==> config.mk <==
export PLATFORM = ihp-sg13g2
export DESIGN_NAME = ti_sbox_seq
export DESIGN_NICKNAME = d
export VERILOG_FILES = /design/src/rtl/ti_sbox_seq_pkg.sv /design/src/rtl/ti_sbox_seq_share_mux.sv /design/src/rtl/ti_sbox_seq.sv
export SDC_FILE = /design/constraint.sdc
export NUM_CORES = 1
export LEC_CHECK = 0
export BUFFER_PORTS_ARGS = -buffer_cell sg13g2_buf_1
export CORE_AREA = 20 20 105 108
export DETAILED_ROUTE_END_ITERATION = 10
export DIE_AREA = 0 0 125 128
export HOLD_SLACK_MARGIN = 0.06
export PLACE_DENSITY = 0.63
export SYNTH_ARGS = -nofsm -noshare
export SYNTH_HDL_FRONTEND = slang
export SYNTH_HIERARCHICAL = 1
export SYNTH_SLANG_ARGS = --single-unit
export TNS_END_PERCENT = 20
==> constraint.sdc <==
create_clock -name clk -period 2 [get_ports clk]
set_clock_uncertainty 0.2 [all_clocks]
set_input_delay 0 -clock clk [delete_from_list [all_inputs] [get_ports clk]]
set_output_delay 0 -clock clk [all_outputs]
set_load 0.02 [all_outputs]
==> src/rtl/ti_sbox_seq_pkg.sv <==
// Shared types and helpers for the threshold-implementation S-box sequencer.
// The optional share refresh is enabled with the TI_SBOX_SEQ_REFRESH_EN macro.
package ti_sbox_pkg;

    localparam int SHARE_W = 4;
    localparam int NSHARE  = 3;

    typedef enum logic [1:0] {
        IDLE = 2'd0,
        EVAL = 2'd1,
        DONE = 2'd2
    } state_t;

    // Share index (j + k) mod 3 for j, k in 0..2.
    function automatic logic [1:0] share_idx(input logic [1:0] j, input logic [1:0] k);
        logic [2:0] s;
        s = {1'b0, j} + {1'b0, k};
        if (s >= 3'd3) begin
            s = s - 3'd3;
        end
        return s[1:0];
    endfunction

endpackage

==> src/rtl/ti_sbox_seq_share_mux.sv <==
// Operand selector for the component-function bank. Output share j is fed
// only from the two other input shares (non-completeness); the operand is
// forced to zero whenever en_i is low so no share leaks onto the bank.
module ti_share_mux
    import ti_sbox_pkg::*;
(
    input  logic [NSHARE*SHARE_W-1:0] cur_i,
    input  logic [1:0]                j_i,
    input  logic                      en_i,
    output logic [2*SHARE_W-1:0]      sf_in_o
);

    function automatic logic [SHARE_W-1:0] pick(input logic [NSHARE*SHARE_W-1:0] v,
                                                 input logic [1:0] idx);
        case (idx)
            2'd0:    pick = v[3:0];
            2'd1:    pick = v[7:4];
            default: pick = v[11:8];
        endcase
    endfunction

    // High nibble is share j+1, low nibble is share j+2 (both mod 3).
    always_comb begin
        sf_in_o = '0;
        if (en_i) begin
            sf_in_o = {pick(cur_i, share_idx(j_i, 2'd1)), pick(cur_i, share_idx(j_i, 2'd2))};
        end
    end

endmodule

==> src/rtl/ti_sbox_seq.sv <==
// TI S-box sequencer: time-multiplexes one external 8-in/4-out function bank
// over 3 output shares x NSTAGE stages, registering every stage as a glitch
// barrier. Optional share refresh: define TI_SBOX_SEQ_REFRESH_EN.
//
// Handshakes: a transfer happens on a rising clk edge where valid and ready
// are both high; valid, once raised by the producer, is not required to be
// held, and ready never depends combinationally on valid.
module ti_sbox_seq
    import ti_sbox_pkg::*;
#(
    parameter int NSTAGE = 2,
    parameter int SW     = 4
) (
    input  logic            clk,
    input  logic            rst,
`ifdef TI_SBOX_SEQ_REFRESH_EN
    input  logic [7:0]      rnd,
    output logic            rnd_req,
`endif
    input  logic            in_valid,
    output logic            in_ready,
    input  logic [3*SW-1:0] in_shares,
    output logic            out_valid,
    input  logic            out_ready,
    output logic [3*SW-1:0] out_shares,
    output logic [1:0]      sf_stage,
    output logic [2*SW-1:0] sf_in,
    input  logic [SW-1:0]   sf_out,
    output logic            busy,
    output logic [1:0]      fsm_state_o
);

    localparam logic [1:0] LAST_STAGE = 2'(NSTAGE - 1);

    state_t          state_q, state_d;
    logic [1:0]      stage_q, stage_d;
    logic [1:0]      j_q, j_d;
    logic [3*SW-1:0] cur_q, cur_d;
    logic [SW-1:0]   nxt0_q, nxt0_d;
    logic [SW-1:0]   nxt1_q, nxt1_d;
    logic [SW-1:0]   w0, w1, w2;

    // Stage write value: refreshed with rnd when enabled, XOR of shares preserved.
`ifdef TI_SBOX_SEQ_REFRESH_EN
    assign w0      = nxt0_q ^ rnd[3:0];
    assign w1      = nxt1_q ^ rnd[7:4];
    assign w2      = sf_out ^ rnd[3:0] ^ rnd[7:4];
    assign rnd_req = (state_q == EVAL) && (j_q == 2'd2);
`else
    assign w0 = nxt0_q;
    assign w1 = nxt1_q;
    assign w2 = sf_out;
`endif

    // Next-state and datapath update for the IDLE/EVAL/DONE sequencer.
    always_comb begin
        state_d = state_q;
        stage_d = stage_q;
        j_d     = j_q;
        cur_d   = cur_q;
        nxt0_d  = nxt0_q;
        nxt1_d  = nxt1_q;
        case (state_q)
            IDLE: begin
                if (in_valid) begin
                    cur_d   = in_shares;
                    stage_d = 2'd0;
                    j_d     = 2'd0;
                    state_d = EVAL;
                end
            end
            EVAL: begin
                case (j_q)
                    2'd0: begin
                        nxt0_d = sf_out;
                        j_d    = 2'd1;
                    end
                    2'd1: begin
                        nxt1_d = sf_out;
                        j_d    = 2'd2;
                    end
                    default: begin
                        cur_d = {w2, w1, w0};
                        j_d   = 2'd0;
                        if (stage_q == LAST_STAGE) begin
                            state_d = DONE;
                        end else begin
                            stage_d = stage_q + 2'd1;
                        end
                    end
                endcase
            end
            DONE: begin
                if (out_ready) begin
                    state_d = IDLE;
                end
            end
            default: state_d = IDLE;
        endcase
    end

    // State and share registers; reset clears everything so no partial result survives.
    always_ff @(posedge clk or posedge rst) begin
        if (rst) begin
            state_q <= IDLE;
            stage_q <= 2'd0;
            j_q     <= 2'd0;
            cur_q   <= '0;
            nxt0_q  <= '0;
            nxt1_q  <= '0;
        end else begin
            state_q <= state_d;
            stage_q <= stage_d;
            j_q     <= j_d;
            cur_q   <= cur_d;
            nxt0_q  <= nxt0_d;
            nxt1_q  <= nxt1_d;
        end
    end

    ti_share_mux u_mux (
        .cur_i   (cur_q),
        .j_i     (j_q),
        .en_i    (state_q == EVAL),
        .sf_in_o (sf_in)
    );

    assign in_ready    = (state_q == IDLE);
    assign busy        = (state_q == EVAL);
    assign out_valid   = (state_q == DONE);
    assign out_shares  = (state_q == DONE) ? cur_q : '0;
    assign sf_stage    = (state_q == EVAL) ? stage_q : 2'd0;
    assign fsm_state_o = state_q;

endmodule

# Word-level counts from Yosys, hierarchy flattened
# Index checks and enable logic that the tools add are counted.
[op_classes]
order_cmp = 2
reduce_logical = 12
eq_ne = 11
n_mux = 23
addsub = 5
[ops]
columns = ["op", "count"]
rows = [
  ["12-bit two-way mux", 3],
  ["2-bit two-way mux", 12],
  ["12-bit case mux with 2 select lines", 1],
  ["4-bit case mux with 2 select lines", 2],
  ["2-bit case mux with 2 select lines", 3],
  ["2-bit by 1-bit == test with 1-bit output, second input constant", 5],
  ["2-bit logical NOT", 4],
  ["8-bit two-way mux", 1],
  ["4-bit AND reduction", 2],
  ["3-bit by 2-bit >= comparator with 1-bit output, second input constant", 2],
  ["2-bit inequality test, second input constant", 3],
  ["2-bit case mux with 3 select lines", 1],
  ["2-bit AND reduction", 3],
  ["2-bit by 1-bit inequality test with 1-bit output, second input constant", 2],
  ["2-bit subtractor, second input constant", 2],
  ["2-bit by 1-bit adder with 3-bit output, second input constant", 1],
  ["2-bit by 2-bit adder with 3-bit output, second input constant", 1],
  ["3-bit AND reduction", 1],
  ["2-bit by 1-bit adder with 2-bit output, second input constant", 1],
  ["2-bit == test, second input constant", 1],
  ["2-bit nonzero test", 1],
  ["2-bit OR reduction", 1],
]
[totals]
inputBits = 20
regBits = 26
output_inout_bits = 27
word_cells = 59

# Longest topological paths before layout
# Gate-level depths: netlist (run 1).
[depth]
depth_word = 7
mapped_depth = 7
ltp_nobuf = 5

# Cells and area by module
# The synthesis (run 1) kept the hierarchy.
[by_module_without_submodules]
columns = ["module", "cells_each", "n_inst", "seq_area_each_um2", "area_each_um2"]
rows = [
  ["ti_sbox_seq", 100, 1, 1273.7, 2304.3],
  ["ti_share_mux", 37, 1, 0.0, 482.6],
]

# Least setup slack after synthesis (run 1)
# No wires, ideal clock.
[synth_timing]
kind = "register to output"
from = "register state_q[1], in the netlist fsm_state_o[1]"
to = "output sf_in[4]"
n_path_buf = 2
required_time_ps = 1800
stages_incl_launch_ff = 7
slack_ps = 692
arrival_ps = 1108
cell_sequence = "dfrbpq_1 nand2b_2 buf_8 buf_16 inv_1 nand2_1 o21ai_1"
[synth_between]
elab_chain_cells = 2
[synth_rtl]
columns = ["item", "line_no", "source"]
rows = [
  ["start, declared", "ti_sbox_seq.sv:35", "state_t state_q, state_d;"],
  ["start signal, assigned", "ti_sbox_seq.sv:112", "state_q <= state_d;"],
  ["2-bit by 1-bit == test with 1-bit output", "-", ""],
  ["net busy", "ti_sbox_seq.sv:29", "output logic busy,"],
  ["8-bit two-way mux", "ti_sbox_seq_share_mux.sv:25", "if (en_i) begin"],
  ["end, declared", "ti_sbox_seq.sv:27", "output logic [2*SW-1:0] sf_in,"],
]
# The timed path passes the listed nets, and every way through them passes these cells.

# Worst setup path after layout (run 1)
[layout_timing]
from = "register state_q[1], in the netlist fsm_state_o[1]"
to = "output sf_in[0]"
[layout_between]
elab_chain_cells = 2
[layout_rtl]
columns = ["item", "line_no", "source"]
rows = [
  ["2-bit by 1-bit == test with 1-bit output", "ti_sbox_seq.sv:124", ".en_i (state_q == EVAL),"],
  ["8-bit two-way mux", "ti_sbox_seq_share_mux.sv:25", ""],
]
# Every way passes these cells.

==> results of run 1 <==
cells in the final DEF (no fill, tap or decap), drive strengths merged, types with 6 or more instances in the layout:
master	synthesis	final
nand2	6	6
nand2b	9	9
inv	5	7
dlygate4sd3	0	19
buf	6	61
a21oi	7	7
dfrbpq	26	26
mux2	41	41
and2	13	13
o21ai	10	10
nor2b	7	7
what timing repair did:
action                                  CTS  global route
endpoints found under the setup margin    0             0
setup buffers                             0             0
hold buffers                             19             0
hold endpoints to repair                 32             0
worst max-delay path, delay by kind of cell, from the launching register on:
kind / cells / cell delay (ns)
DFF: 1 / 0.24
AOI/OAI and AO/OA: 1 / 0.05
and+or+nand+nor: 3 / 0.50
buffers and inverters: 3 / 0.45
report_power, final:
part / internal [mW] / switching, mW
sequential: 1.06 / 0.144
combinational: 0.632 / 0.555
clock: 0.0955 / 0.113
flip-flops by register name, summed over array words and instances, names as in the netlist:
name / flops
j_q: 2
fsm_state_o: 2
cur_q: 12
nxt1_q: 4
stage_q: 2
nxt0_q: 4
synth_stat cells (all sizes together):
cell | n | share of area [%]
mux2 | 41 | 27
dfrbpq | 26 | 46
and2 | 13 | 4.2
o21ai | 10 | 3.3
nand2b | 9 | 3.1
a21oi | 7 | 2.5
nor2b | 7 | 2.3
buf | 6 | 6.3
nand2 | 6 | 1.6
inv | 5 | 0.98
a21o | 2 | 0.91
nor2 | 2 | 0.52
nor3 | 2 | 1.2
nand4 | 1 | 0.39
worst max-delay path by stage:
| stage | end | cells after the start |
|---|---|---|
| 5_1_grt | sf_in[0] | 7 |
| 4_1_cts | sf_in[0] | 7 |
| 3_3_place_gp | sf_in[6] | 7 |
| 6_report | sf_in[0] | 7 |
| 2_1_floorplan | sf_in[4] | 6 |
| 3_5_place_dp | sf_in[0] | 7 |
per-layer routing:
metal	vias up	part of all wire (%)
Metal1	645	-
Metal2	573	54
Metal3	10	45
Metal4	0	0.70
Metal5	-	0
cell families (layout without fill, tap and decap cells):
logic type	Yosys count	count (layout)
muxes	41	41
and+or+nand+nor	40	40
DFF	26	26
AOI/OAI and AO/OA	19	19
buffers and inverters	11	87
metrics by stage:
step	worst slack (ns)	utilization, %	power [mW]	instances
6_report	0.3603	48.55	2.596	213
5_1_grt	0.2245	48.55	2.752	213
4_1_cts	0.3497	48.55	2.614	213
3_5_place_dp	0.5806	42.95	2.383	187
3_3_place_gp	0.6695	42.95	2.353	187
2_1_floorplan	0.6917	-	2.214	137
layout make-up:
| cell class | instances | area [sq um] | share of cell area [%] |
|---|---|---|---|
| multi-input cells | 100 | 1310 | 38.40 |
| flip-flops and latches | 26 | 1274 | 37.34 |
| repair buffers | 75 | 716.7 | 21.01 |
| clock buffers | 5 | 72.58 | 2.128 |
| inverters | 5 | 27.22 | 0.7979 |
| clock inverters | 2 | 10.89 | 0.3191 |
==> key figures, run 1 <==
CTS
  – TritonCTS clock tree: built
  – CTS sink cnt: 26
  – Total CTS buffers: 5
  – Clock H-tree levels: 2
  – Maximum clock path buffer count: 2
  – Worst-Skew Late Latency: 0.20 ns
  – Reg clk slew, reported paths: 0.05 ns
  – Post-CTS Resized: 0
  – Clock root buffer: buf_4

Synthesis
  – Seq/Total Area, Yosys: 45.70%
  – Post-synthesis mux area share: 27.08%
  – Xor and xnor fraction of the mapped netlist area: 0%
  – Simple-gate share of the synthesized area: 13.28%
  – Cells after Synth: 137
  – Ys Warns: 4
  – Syn Nets: 157
  – Seq cells post-synth: 26
  – Avg Cell Area, Syn: 20.34 sq um
  – Complex-gate fraction of the synthesized area: 6.641%
  – Post-synthesis cell type count: 20
  – Mapped Area: 2787 sq um
  – Main combinational cell family by area after synthesis: multiplexers

Global routing
  – Vias in the first global route: 1351
  – Antenna violations before repair: 0
  – GR Layer Usage Metal2: 13.24%
  – Busiest metal layer after global routing: Metal2
  – Metal4 usage: 0%
  – Global-route wire length before repair: 8978 um
  – Overall Global Routing Usage: 5.144%
  – Global route total overflow: 0
  – Metal3 Track Usage GR: 8.057%
  – Largest net degree at the start of global routing: 9

Setup path
  – Worst reg2reg path depth: 4
  – Crit-path slowest cell: dfrbpq_1
  – Setup crit start: fsm_state_o[1]
  – Critical path arrival: 1.44 ns
  – CP Class: reg -> out
  – Worst flop-to-flop path endpoint: nxt1_q[1]
  – Setup crit start kind: register
  – Cell mode on critical path: buf_1
  – R2r setup slk: 0.64 ns
  – Worst r2r src: fsm_state_o[1]
  – Data required time of the worst path: 1.80 ns
  – Crit-path max FO: 8
  – CP Cell Sequence: nand2b_2, buf_1, inv_1, nand2_1, nand2b_1, o21ai_1, buf_1
  – Worst setup EP type: output port
  – CP max stage delay: 0.24 ns

Floorplanning
  – Die Y: 128 um
  – IO Count: 47
  – Tapcell Cnt: 0
  – Core ar.: 7025 sq um
  – Die area: 16000 sq um
  – Rows: 22
  – Die X: 125 um
  – Starting Density: 39.67%

Cells and area
  – Post-route cell area: 3411 sq um
  – NumNets Final: 233
  – Ant. Diodes: 0
  – Layout cell share with drive strength beyond 1: 7.042%
  – Fillers: 411
  – Layout area overhead: 22.40%

Worst hold path
  – Hold Path Depth: 2
  – Hold Path Sink: stage_q[1]
  – Hold Path Origin: stage_q[1]
  – Hold Path Class: reg -> reg

STA
  – Period utilisation layout: 81.99%
  – Final setup violating endpoints: 0
  – Worst-Margin Slew: 0.3756 ns
  – Hold slack: 0.1176 ns
  – Fmax: 609.9 MHz
  – Max-fanout violation count: 0
  – Max_slew headroom: 85.02%
  – Max-slew violation count: 0
  – Post-route setup TNS: 0 ns
  – Hold Vio Cnt, Final: 0
  – RSZ-0062 raised after global routing: false
  – Minimum clock period: 1.640 ns

Placed design
  – Cell Area, Placed: 3017 sq um
  – HPWL reported at the end of detailed placement: 4481 um
  – Final Wtd Congestion: 0.5271
  – Number of port buffers: 46

Route
  – WL Metal4: 40 um
  – Number of routed nets with antenna violations: 0
  – WL/cell: 26.66 um
  – WL Metal3: 2574 um
  – # DRC: 0
  – Drt pass-1 iters: 4
  – Via count: 1228
  – Initial DRC Count: 64
  – Final Routed Wirelength: 5678 um
  – Wl on Metal2: 3063 um
  – Vias per std cell: 5.765

Outcome
  – Outcome: finished clean

Power and ir drop
  – Max VDD drop: 7.320 mV
  – Leak: 247.0 nW
  – Pwr dens: 760.9 nW/um^2

Flow run
  – Max cap viols: 0
Note: power is estimated with default switching activity, not from simulation.
==> run 2: changes to the inputs <==
--- a/config.mk
+++ b/config.mk
@@ -10,7 +10,7 @@
 export DETAILED_ROUTE_END_ITERATION = 10
 export DIE_AREA = 0 0 125 128
 export HOLD_SLACK_MARGIN = 0.06
-export PLACE_DENSITY = 0.63
+export PLACE_DENSITY = 0.66
 export SYNTH_ARGS = -nofsm -noshare
 export SYNTH_HDL_FRONTEND = slang
 export SYNTH_HIERARCHICAL = 1
==> constraint.sdc (replaced) <==
create_clock -name clk -period 1.5 [get_ports clk]
set_clock_uncertainty 0.2 [all_clocks]
set_input_delay 0 -clock clk [delete_from_list [all_inputs] [get_ports clk]]
set_output_delay 0 -clock clk [all_outputs]
set_load 0.02 [all_outputs]
==> run 2 against run 1 <==
  * Global-route usage fell by 0.48 points
  * Via count fell by 4.6%
  * Non-clock buffer count up 6
  * First-iteration DRC count fell by 19%
  * Clock power rose by 30%
  * Setup slack worse by 0.35 ns
  * Sequential power increased by 33%
  * Largest power group is now combinational logic
==> key figures, run 2 (synthesis results as in run 1) <==
Outcome
  – Outcome: finished clean

STA
  – Max_slew headroom: 90.08% (+5.1 points)
  – Post-route setup TNS: 0 ns (unchanged)
  – Max-fanout violation count: 0 (unchanged)
  – Hold Vio Cnt, Final: 0 (unchanged)
  – Period utilisation layout: 99.16%
  – Max-slew violation count: 0 (unchanged)
  – Final setup violating endpoints: 0 (unchanged)
  – Fmax: 672.3 MHz
  – Minimum clock period: 1.487 ns
  – Worst-Margin Slew: 0.2488 ns (-0.1268 ns)
  – RSZ-0062 raised after global routing: true

Placed design
  – Final Wtd Congestion: 0.5266 (about the same)
  – HPWL reported at the end of detailed placement: 4097 um (-8.6%)
  – Placed cell count: 189 (+1.1%)
  – Number of port buffers: 46 (unchanged)

Cells and area
  – Ant. Diodes: 0 (unchanged)
  – Max reg flops: 12 (unchanged)
  – Top flop regs: cur_q: 12 flops, nxt0_q: 4 flops, nxt1_q: 4 flops
  – Largest Register: cur_q
  – NumNets Final: 239 (+2.6%)
  – Layout area overhead: 24.80%
  – Fin cells: 219 (+2.8%)
  – Most frequent cells in the layout: 60 x buf_1, 35 x mux2_1, 26 x dfrbpq_1
  – Layout cell share with drive strength beyond 1: 9.132% (+2.1 points)
  – Final Core Density: 49.51% (+0.96 points)
  – Most common cell after layout, fill and taps aside: buf_1

Global routing
  – Antenna violations before repair: 0 (unchanged)
  – Largest net degree at the start of global routing: 9 (unchanged)
  – Global route total overflow: 0 (unchanged)
  – Vias in the first global route: 1271 (-5.9%)
  – Overall Global Routing Usage: 4.663% (-0.48 points)
  – Global-route wire length before repair: 8215 um (-8.5%)

CTS
  – Clock H-tree levels: 2 (unchanged)
  – Reg clk slew, reported paths: 0.05 ns (about the same)
  – Clock root buffer: buf_4
  – Maximum clock path buffer count: 2 (unchanged)
  – CTS sink cnt: 26 (unchanged)
  – Worst-Skew Late Latency: 0.19 ns (about the same)
  – Total CTS buffers: 5 (unchanged)
  – TritonCTS clock tree: built

Power and ir drop
  – Pwr dens: 1004 nW/um^2 (+32%)
  – Max VDD drop: 5.725 mV (-22%)
  – Switching share of total power: 30.35% (-0.92 points)
  – Logic pwr share: 46.7% (+1.0 points)
  – Psw: 1.060 mW (+31%)
  – Leak: 242.8 nW (-1.7%)
  – Clock share of power: 7.7% (-0.3 points)
  – Pint: 2.432 mW (+36%)
  – Total power: 3.492 mW (+35%)
  – Reg power frac: 45.5% (-0.7 points)

Route
  – Initial DRC Count: 52 (-19%)
  – Via count: 1171 (-4.6%)
  – WL Metal3: 2453 um (-4.7%)
  – # DRC: 0 (unchanged)
  – Number of routed nets with antenna violations: 0 (unchanged)
  – WL Metal4: 61 um (+53%)
  – Vias per std cell: 5.347 (-7.3%)
  – Wl on Metal2: 2690 um (-12%)
  – Drt pass-1 iters: 4 (unchanged)
  – Final Routed Wirelength: 5204 um (-8.3%)
  – WL/cell: 23.76 um (-11%)

Setup path
  – CP max stage delay: 0.37 ns (+0.13 ns)
  – Worst setup EP type: register
  – CP Class: reg -> reg
  – Data required time of the worst path: 1.38 ns (-0.42 ns)
  – Crit-path slowest cell: dlygate4sd3_1
  – Critical path arrival: 1.37 ns (-0.07 ns)
  – Setup crit start kind: register
  – CP Cell Sequence: nand2b_1, a21oi_2, mux2_1, dlygate4sd3_1
  – R2r setup slk: 0.01 ns (-0.63 ns)
  – Crit-path max FO: 8 (unchanged)

Floorplanning
  – Die area: 16000 sq um (unchanged)
  – Rows: 22 (unchanged)
  – IO Count: 47 (unchanged)
  – Die X: 125 um (unchanged)
  – Die Y: 128 um (unchanged)
  – Starting Density: 39.67% (unchanged)
  – Core ar.: 7025 sq um (unchanged)
  – Tapcell Cnt: 0 (unchanged)

Flow run
  – Max cap viols: 0 (unchanged)

Worst hold path
  – Hold Path Class: reg -> reg
[run 2: cell types whose count changed in the layout (fill, tap and decap cells not counted), sizes merged]
cell / change
buf: +5
dlygate4sd3: +1
[run 2: layout make-up]
| cell class | instances | area, sq um |
|---|---|---|
| multi-input cells | 100 | 1321 |
| fillers | 413 | 3547 |
| inverters | 5 | 29.03 |
| clock buffers | 5 | 72.58 |
| repair buffers | 81 | 771.1 |
| clock inverters | 2 | 10.89 |
| flip-flops and latches | 26 | 1274 |
[run 2: path summary, 6_finish.rpt]
| check | depth (start not counted) | from | endpoint |
|---|---|---|---|
| worst min register to register | 2 | stage_q[1] | stage_q[1] |
| min in group asynchronous | 3 | rst | nxt0_q[2] |
| worst max-delay path | 4 | fsm_state_o[0] | cur_q[0] |
| max in group asynchronous | 4 | rst | cur_q[8] |
| worst min-delay path | 2 | stage_q[1] | stage_q[1] |
| worst max register to register | 4 | fsm_state_o[0] | cur_q[0] |
[run 2: power by group through the flow]
stage,sequential [mW],clock (mW),combinational [mW]
after floorplan,1.56,0,1.39
after global placement,1.60,0,1.54
after detailed placement,1.60,0,1.55
after CTS,1.59,0.277,1.62
after global routing,1.63,0.301,1.77
final,1.59,0.270,1.63
[run 2: layer usage]
metal	vias up	GRT usage (%)	part of all wire [%]
Metal1	653	-	-
Metal2	509	11.52	52
Metal3	9	7.658	47
Metal4	0	0	1.2
Metal5	-	0	0
[run 2: timing repair]
| item | CTS | global route |
|---|---|---|
| gates resized for setup | 2 | 2 |
| hold endpoints to repair | 32 | 0 |
| setup endpoints to repair | 8 | 15 |
| hold buffers | 20 | 0 |
| setup buffers | 0 | 3 |
[run 2: metrics by stage]
step                      hold WS, ns  cell area [sq um]  setup WS [ns]
after floorplan              -0.07540               2787         0.1917
final                          0.1114               3478        0.01254
after CTS                      0.1155               3451        0.01979
after global routing           0.1280               3478       -0.03688
after global placement      -0.004687               3034         0.2109
after detailed placement    -0.009833               3034         0.1704
[run 2: critical path, delay by kind of cell, from the launching register on]
kind,cells,cell delay [ns]
buf+inv,1,0.37
flops,1,0.25
compound gates,1,0.21
mux,1,0.21
simple gates,1,0.13
==> run 3: changes to the inputs <==
--- a/config.mk
+++ b/config.mk
@@ -6,13 +6,12 @@
 export NUM_CORES = 1
 export LEC_CHECK = 0
 export BUFFER_PORTS_ARGS = -buffer_cell sg13g2_buf_1
-export CORE_AREA = 20 20 105 108
+export CORE_AREA = 20 20 128 89
 export DETAILED_ROUTE_END_ITERATION = 10
-export DIE_AREA = 0 0 125 128
+export DIE_AREA = 0 0 148 109
 export HOLD_SLACK_MARGIN = 0.06
 export PLACE_DENSITY = 0.66
 export SYNTH_ARGS = -nofsm -noshare
 export SYNTH_HDL_FRONTEND = slang
-export SYNTH_HIERARCHICAL = 1
 export SYNTH_SLANG_ARGS = --single-unit
 export TNS_END_PERCENT = 20
==> run 3 against run 2 <==
  * Via count up 7.5%
  * Global-route usage up 0.57 points
  * Synthesized area down 1.5%
  * Final cell count up 4.1%
  * Setup slack better by 0.051 ns
  * Power up 2.4%
  * Sequential share of layout area down 0.55 points
  * Non-clock buffer count up 4
  * Synthesized cell count up 5.8%
  * Sequential cell count unchanged
  * Critical path type unchanged
==> key figures, run 3 <==
Cells and area
  – Most frequent cells in the layout: 61 x buf_1, 41 x mux2_1, 25 x dfrbpq_1
  – NumNets Final: 248 (+3.8%)
  – Layout area overhead: 28.82%
  – Largest Register: cur_q
  – Ant. Diodes: 0 (unchanged)
  – Layout cell share with drive strength beyond 1: 5.702% (-3.4 points)
  – Top flop regs: cur_q: 12 flops, nxt0_q: 4 flops, nxt1_q: 4 flops
  – Final Core Density: 51.18% (+1.7 points)
  – Most common cell after layout, fill and taps aside: buf_1
  – Max reg flops: 12 (unchanged)
  – Post-route cell area: 3536 sq um (+1.7%)
  – Fillers: 401 (-2.9%)

Floorplanning
  – IO Count: 47 (unchanged)
  – Die X: 148 um (+18%)
  – Rows: 17 (-23%)
  – Starting Density: 39.73% (+0.063 points)
  – Die Y: 109 um (-15%)
  – Tapcell Cnt: 0 (unchanged)
  – Die area: 16130 sq um (+0.83%)
  – Core ar.: 6909 sq um (-1.7%)

Placed design
  – HPWL reported at the end of detailed placement: 4654 um (+14%)
  – Final Wtd Congestion: 0.5576 (+5.9%)
  – Cell Area, Placed: 3084 sq um (+1.7%)
  – Number of port buffers: 46 (unchanged)

Route
  – Vias per std cell: 5.522 (+3.3%)
  – Drt pass-1 iters: 4 (unchanged)
  – Wl on Metal2: 2945 um (+9.5%)
  – Initial DRC Count: 52 (unchanged)
  – # DRC: 0 (unchanged)
  – Number of routed nets with antenna violations: 0 (unchanged)
  – WL/cell: 26.68 um (+12%)
  – WL Metal4: 25 um (-59%)
  – Via count: 1259 (+7.5%)
  – Final Routed Wirelength: 6083 um (+17%)
  – WL Metal3: 3111 um (+27%)

Synthesis
  – Seq/Total Area, Yosys: 46.40% (+0.70 points)
  – Seq cells post-synth: 26 (unchanged)
  – Main synth FF type: dfrbpq_1
  – Post-synth top area share: 46.40% (+0.70 points)
  – Commonest cells post-synth: 41 x mux2_1, 26 x dfrbpq_1, 15 x and2_1
  – Most frequent cell after synthesis: mux2_1
  – Top cells by area, synth: dfrbpq_1 46%, mux2_1 27%, and2_1 5.0%
  – Syn Nets: 165 (+5.1%)
  – Synth area leader: dfrbpq_1
  – Cells after Synth: 145 (+5.8%)
  – Mapped Area: 2745 sq um (-1.5%)
  – Post-synthesis cell type count: 24 (+20%)
  – Ys Warns: 1 (-3)
  – Avg Cell Area, Syn: 18.93 sq um (-6.9%)

Setup path
  – Setup crit start: fsm_state_o[1]
  – CP Class: reg -> reg
  – Crit path buffers/inverters: 2 (+1)
  – Crit path depth: 5 (+1)
  – Setup crit start kind: register
  – Cell mode on critical path: mux2_1
  – Setup crit end: cur_q[0]
  – Worst reg2reg path depth: 5 (+1)
  – CP top delay family: buffers and inverters
  – CP Cell Sequence: nand2b_2, buf_2, mux2_1, mux2_1, dlygate4sd3_1
  – Crit-path slowest cell: dlygate4sd3_1
  – Worst setup EP type: register
  – Worst flop-to-flop path endpoint: cur_q[0]
  – Crit-path max FO: 6 (-2)
  – R2r setup slk: 0.06 ns (+0.05 ns)
  – Critical path arrival: 1.32 ns (-0.05 ns)
  – CP max stage delay: 0.37 ns (about the same)
  – Worst r2r src: fsm_state_o[1]
  – Data required time of the worst path: 1.38 ns (about the same)

STA
  – Post-route setup TNS: 0 ns (unchanged)
  – Fmax: 696.2 MHz (+3.5%)
  – Period utilisation layout: 95.76% (-3.4 points)
  – Hold Vio Cnt, Final: 0 (unchanged)
  – Max-fanout violation count: 0 (unchanged)
  – Worst-Margin Slew: 0.2679 ns (+0.01912 ns)
  – RSZ-0062 raised after global routing: false
  – Minimum clock period: 1.436 ns (-0.05099 ns)
  – Final setup violating endpoints: 0 (unchanged)
  – Hold slack: 0.1053 ns (-0.006113 ns)
  – Max_slew headroom: 89.31% (-0.76 points)
  – Max-slew violation count: 0 (unchanged)

CTS
  – Total CTS buffers: 5 (unchanged)
  – Maximum clock path buffer count: 2 (unchanged)
  – Reg clk slew, reported paths: 0.05 ns (about the same)
  – TritonCTS clock tree: built
  – Worst-Skew Late Latency: 0.20 ns (about the same)
  – CTS sink cnt: 26 (unchanged)
  – Clock root buffer: buf_4
  – Clock H-tree levels: 2 (unchanged)

Power and ir drop
  – Pwr dens: 1011 nW/um^2 (+0.72%)
  – Max VDD drop: 11.52 mV (+100%)
  – Total power: 3.576 mW (+2.4%)
  – Leak: 231.7 nW (-4.6%)

Global routing
  – Vias in the first global route: 1408 (+11%)
  – Global route total overflow: 0 (unchanged)
  – Antenna violations before repair: 0 (unchanged)
  – Overall Global Routing Usage: 5.231% (+0.57 points)
  – Largest net degree at the start of global routing: 9 (unchanged)
  – Global-route wire length before repair: 9345 um (+14%)

Flow run
  – Max cap viols: 0 (unchanged)

Outcome
  – Outcome: finished clean

Worst hold path
  – Hold Path Class: reg -> reg
run 3: changes by cell type in the layout (fill, tap and decap cells not counted), sizes merged, moves of 2 or more:
| cell | delta |
|---|---|
| nand2b | -5 |
| nor2b | -3 |
| buf | +3 |
| a22oi | +2 |
| and2 | +2 |
| nor2 | +6 |
| o21ai | -6 |
| nand2 | +3 |
| a21oi | +2 |
run 3: final cells by class:
class                      instances  area (sq um)  share of cell area (%)
clock buffer                       5         72.58                   2.052
clock inverter                     2         10.89                  0.3078
inverter                           6         34.47                  0.9749
multi-input combinational        104          1326                   37.51
sequential                        26          1276                   36.07
timing repair buffer              85         816.5                   23.09
run 3: worst min-delay path by stage:
stage	startpoint	endpoint	slack (ns)	cells after the start
4_1_cts	stage_q[1]	stage_q[1]	0.10	2
5_1_grt	stage_q[1]	stage_q[1]	0.13	2
2_1_floorplan	out_ready	fsm_state_o[1]	-0.08	2
6_report	stage_q[1]	stage_q[1]	0.11	2
3_5_place_dp	out_ready	fsm_state_o[1]	-0.01	3
3_3_place_gp	out_ready	fsm_state_o[1]	-0.01	3
run 3: power breakdown:
group / switching [mW] / internal, mW
clock: 0.152 / 0.127
sequential: 0.191 / 1.41
combinational: 0.789 / 0.906
total: 1.13 / 2.44
run 3: logic make-up (layout without fill, tap and decap cells):
kind of cell    Yosys count  after routing  synth area share [%]
flops                    26             26                 46.40
mux                      41             41                 27.10
xor+xnor                  1              1                0.5288
buf+inv                  15             98                 5.288
simple gates             45             45                 14.47
compound gates           17             17                 6.210
run 3: metal layers:
layer	track usage [%]	part of all wire, %
Metal5	0	0
Metal2	11.58	48
Metal3	9.537	51
Metal4	0	0.41
run 3: repair_timing:
item | in CTS | in global routing
setup buffers | 0 | 3
endpoints found under the setup margin | 0 | 6
resized for setup | 0 | 2
hold buffers | 21 | 0
endpoints found under the hold margin | 27 | 0
run 3: per-stage QoR:
step                      worst slack [ns]  cells
after floorplan                     0.2483    145
after global placement              0.2644    197
after detailed placement            0.2116    197
after CTS                          0.01285    225
after global routing              0.009740    228
final                              0.06353    228
run 3: tightest hold or removal path, cell delays in order (launching register included):
cell and delay, ns:
dfrbpq_1 0.20, inv_1 0.05, a21oi_1 0.03
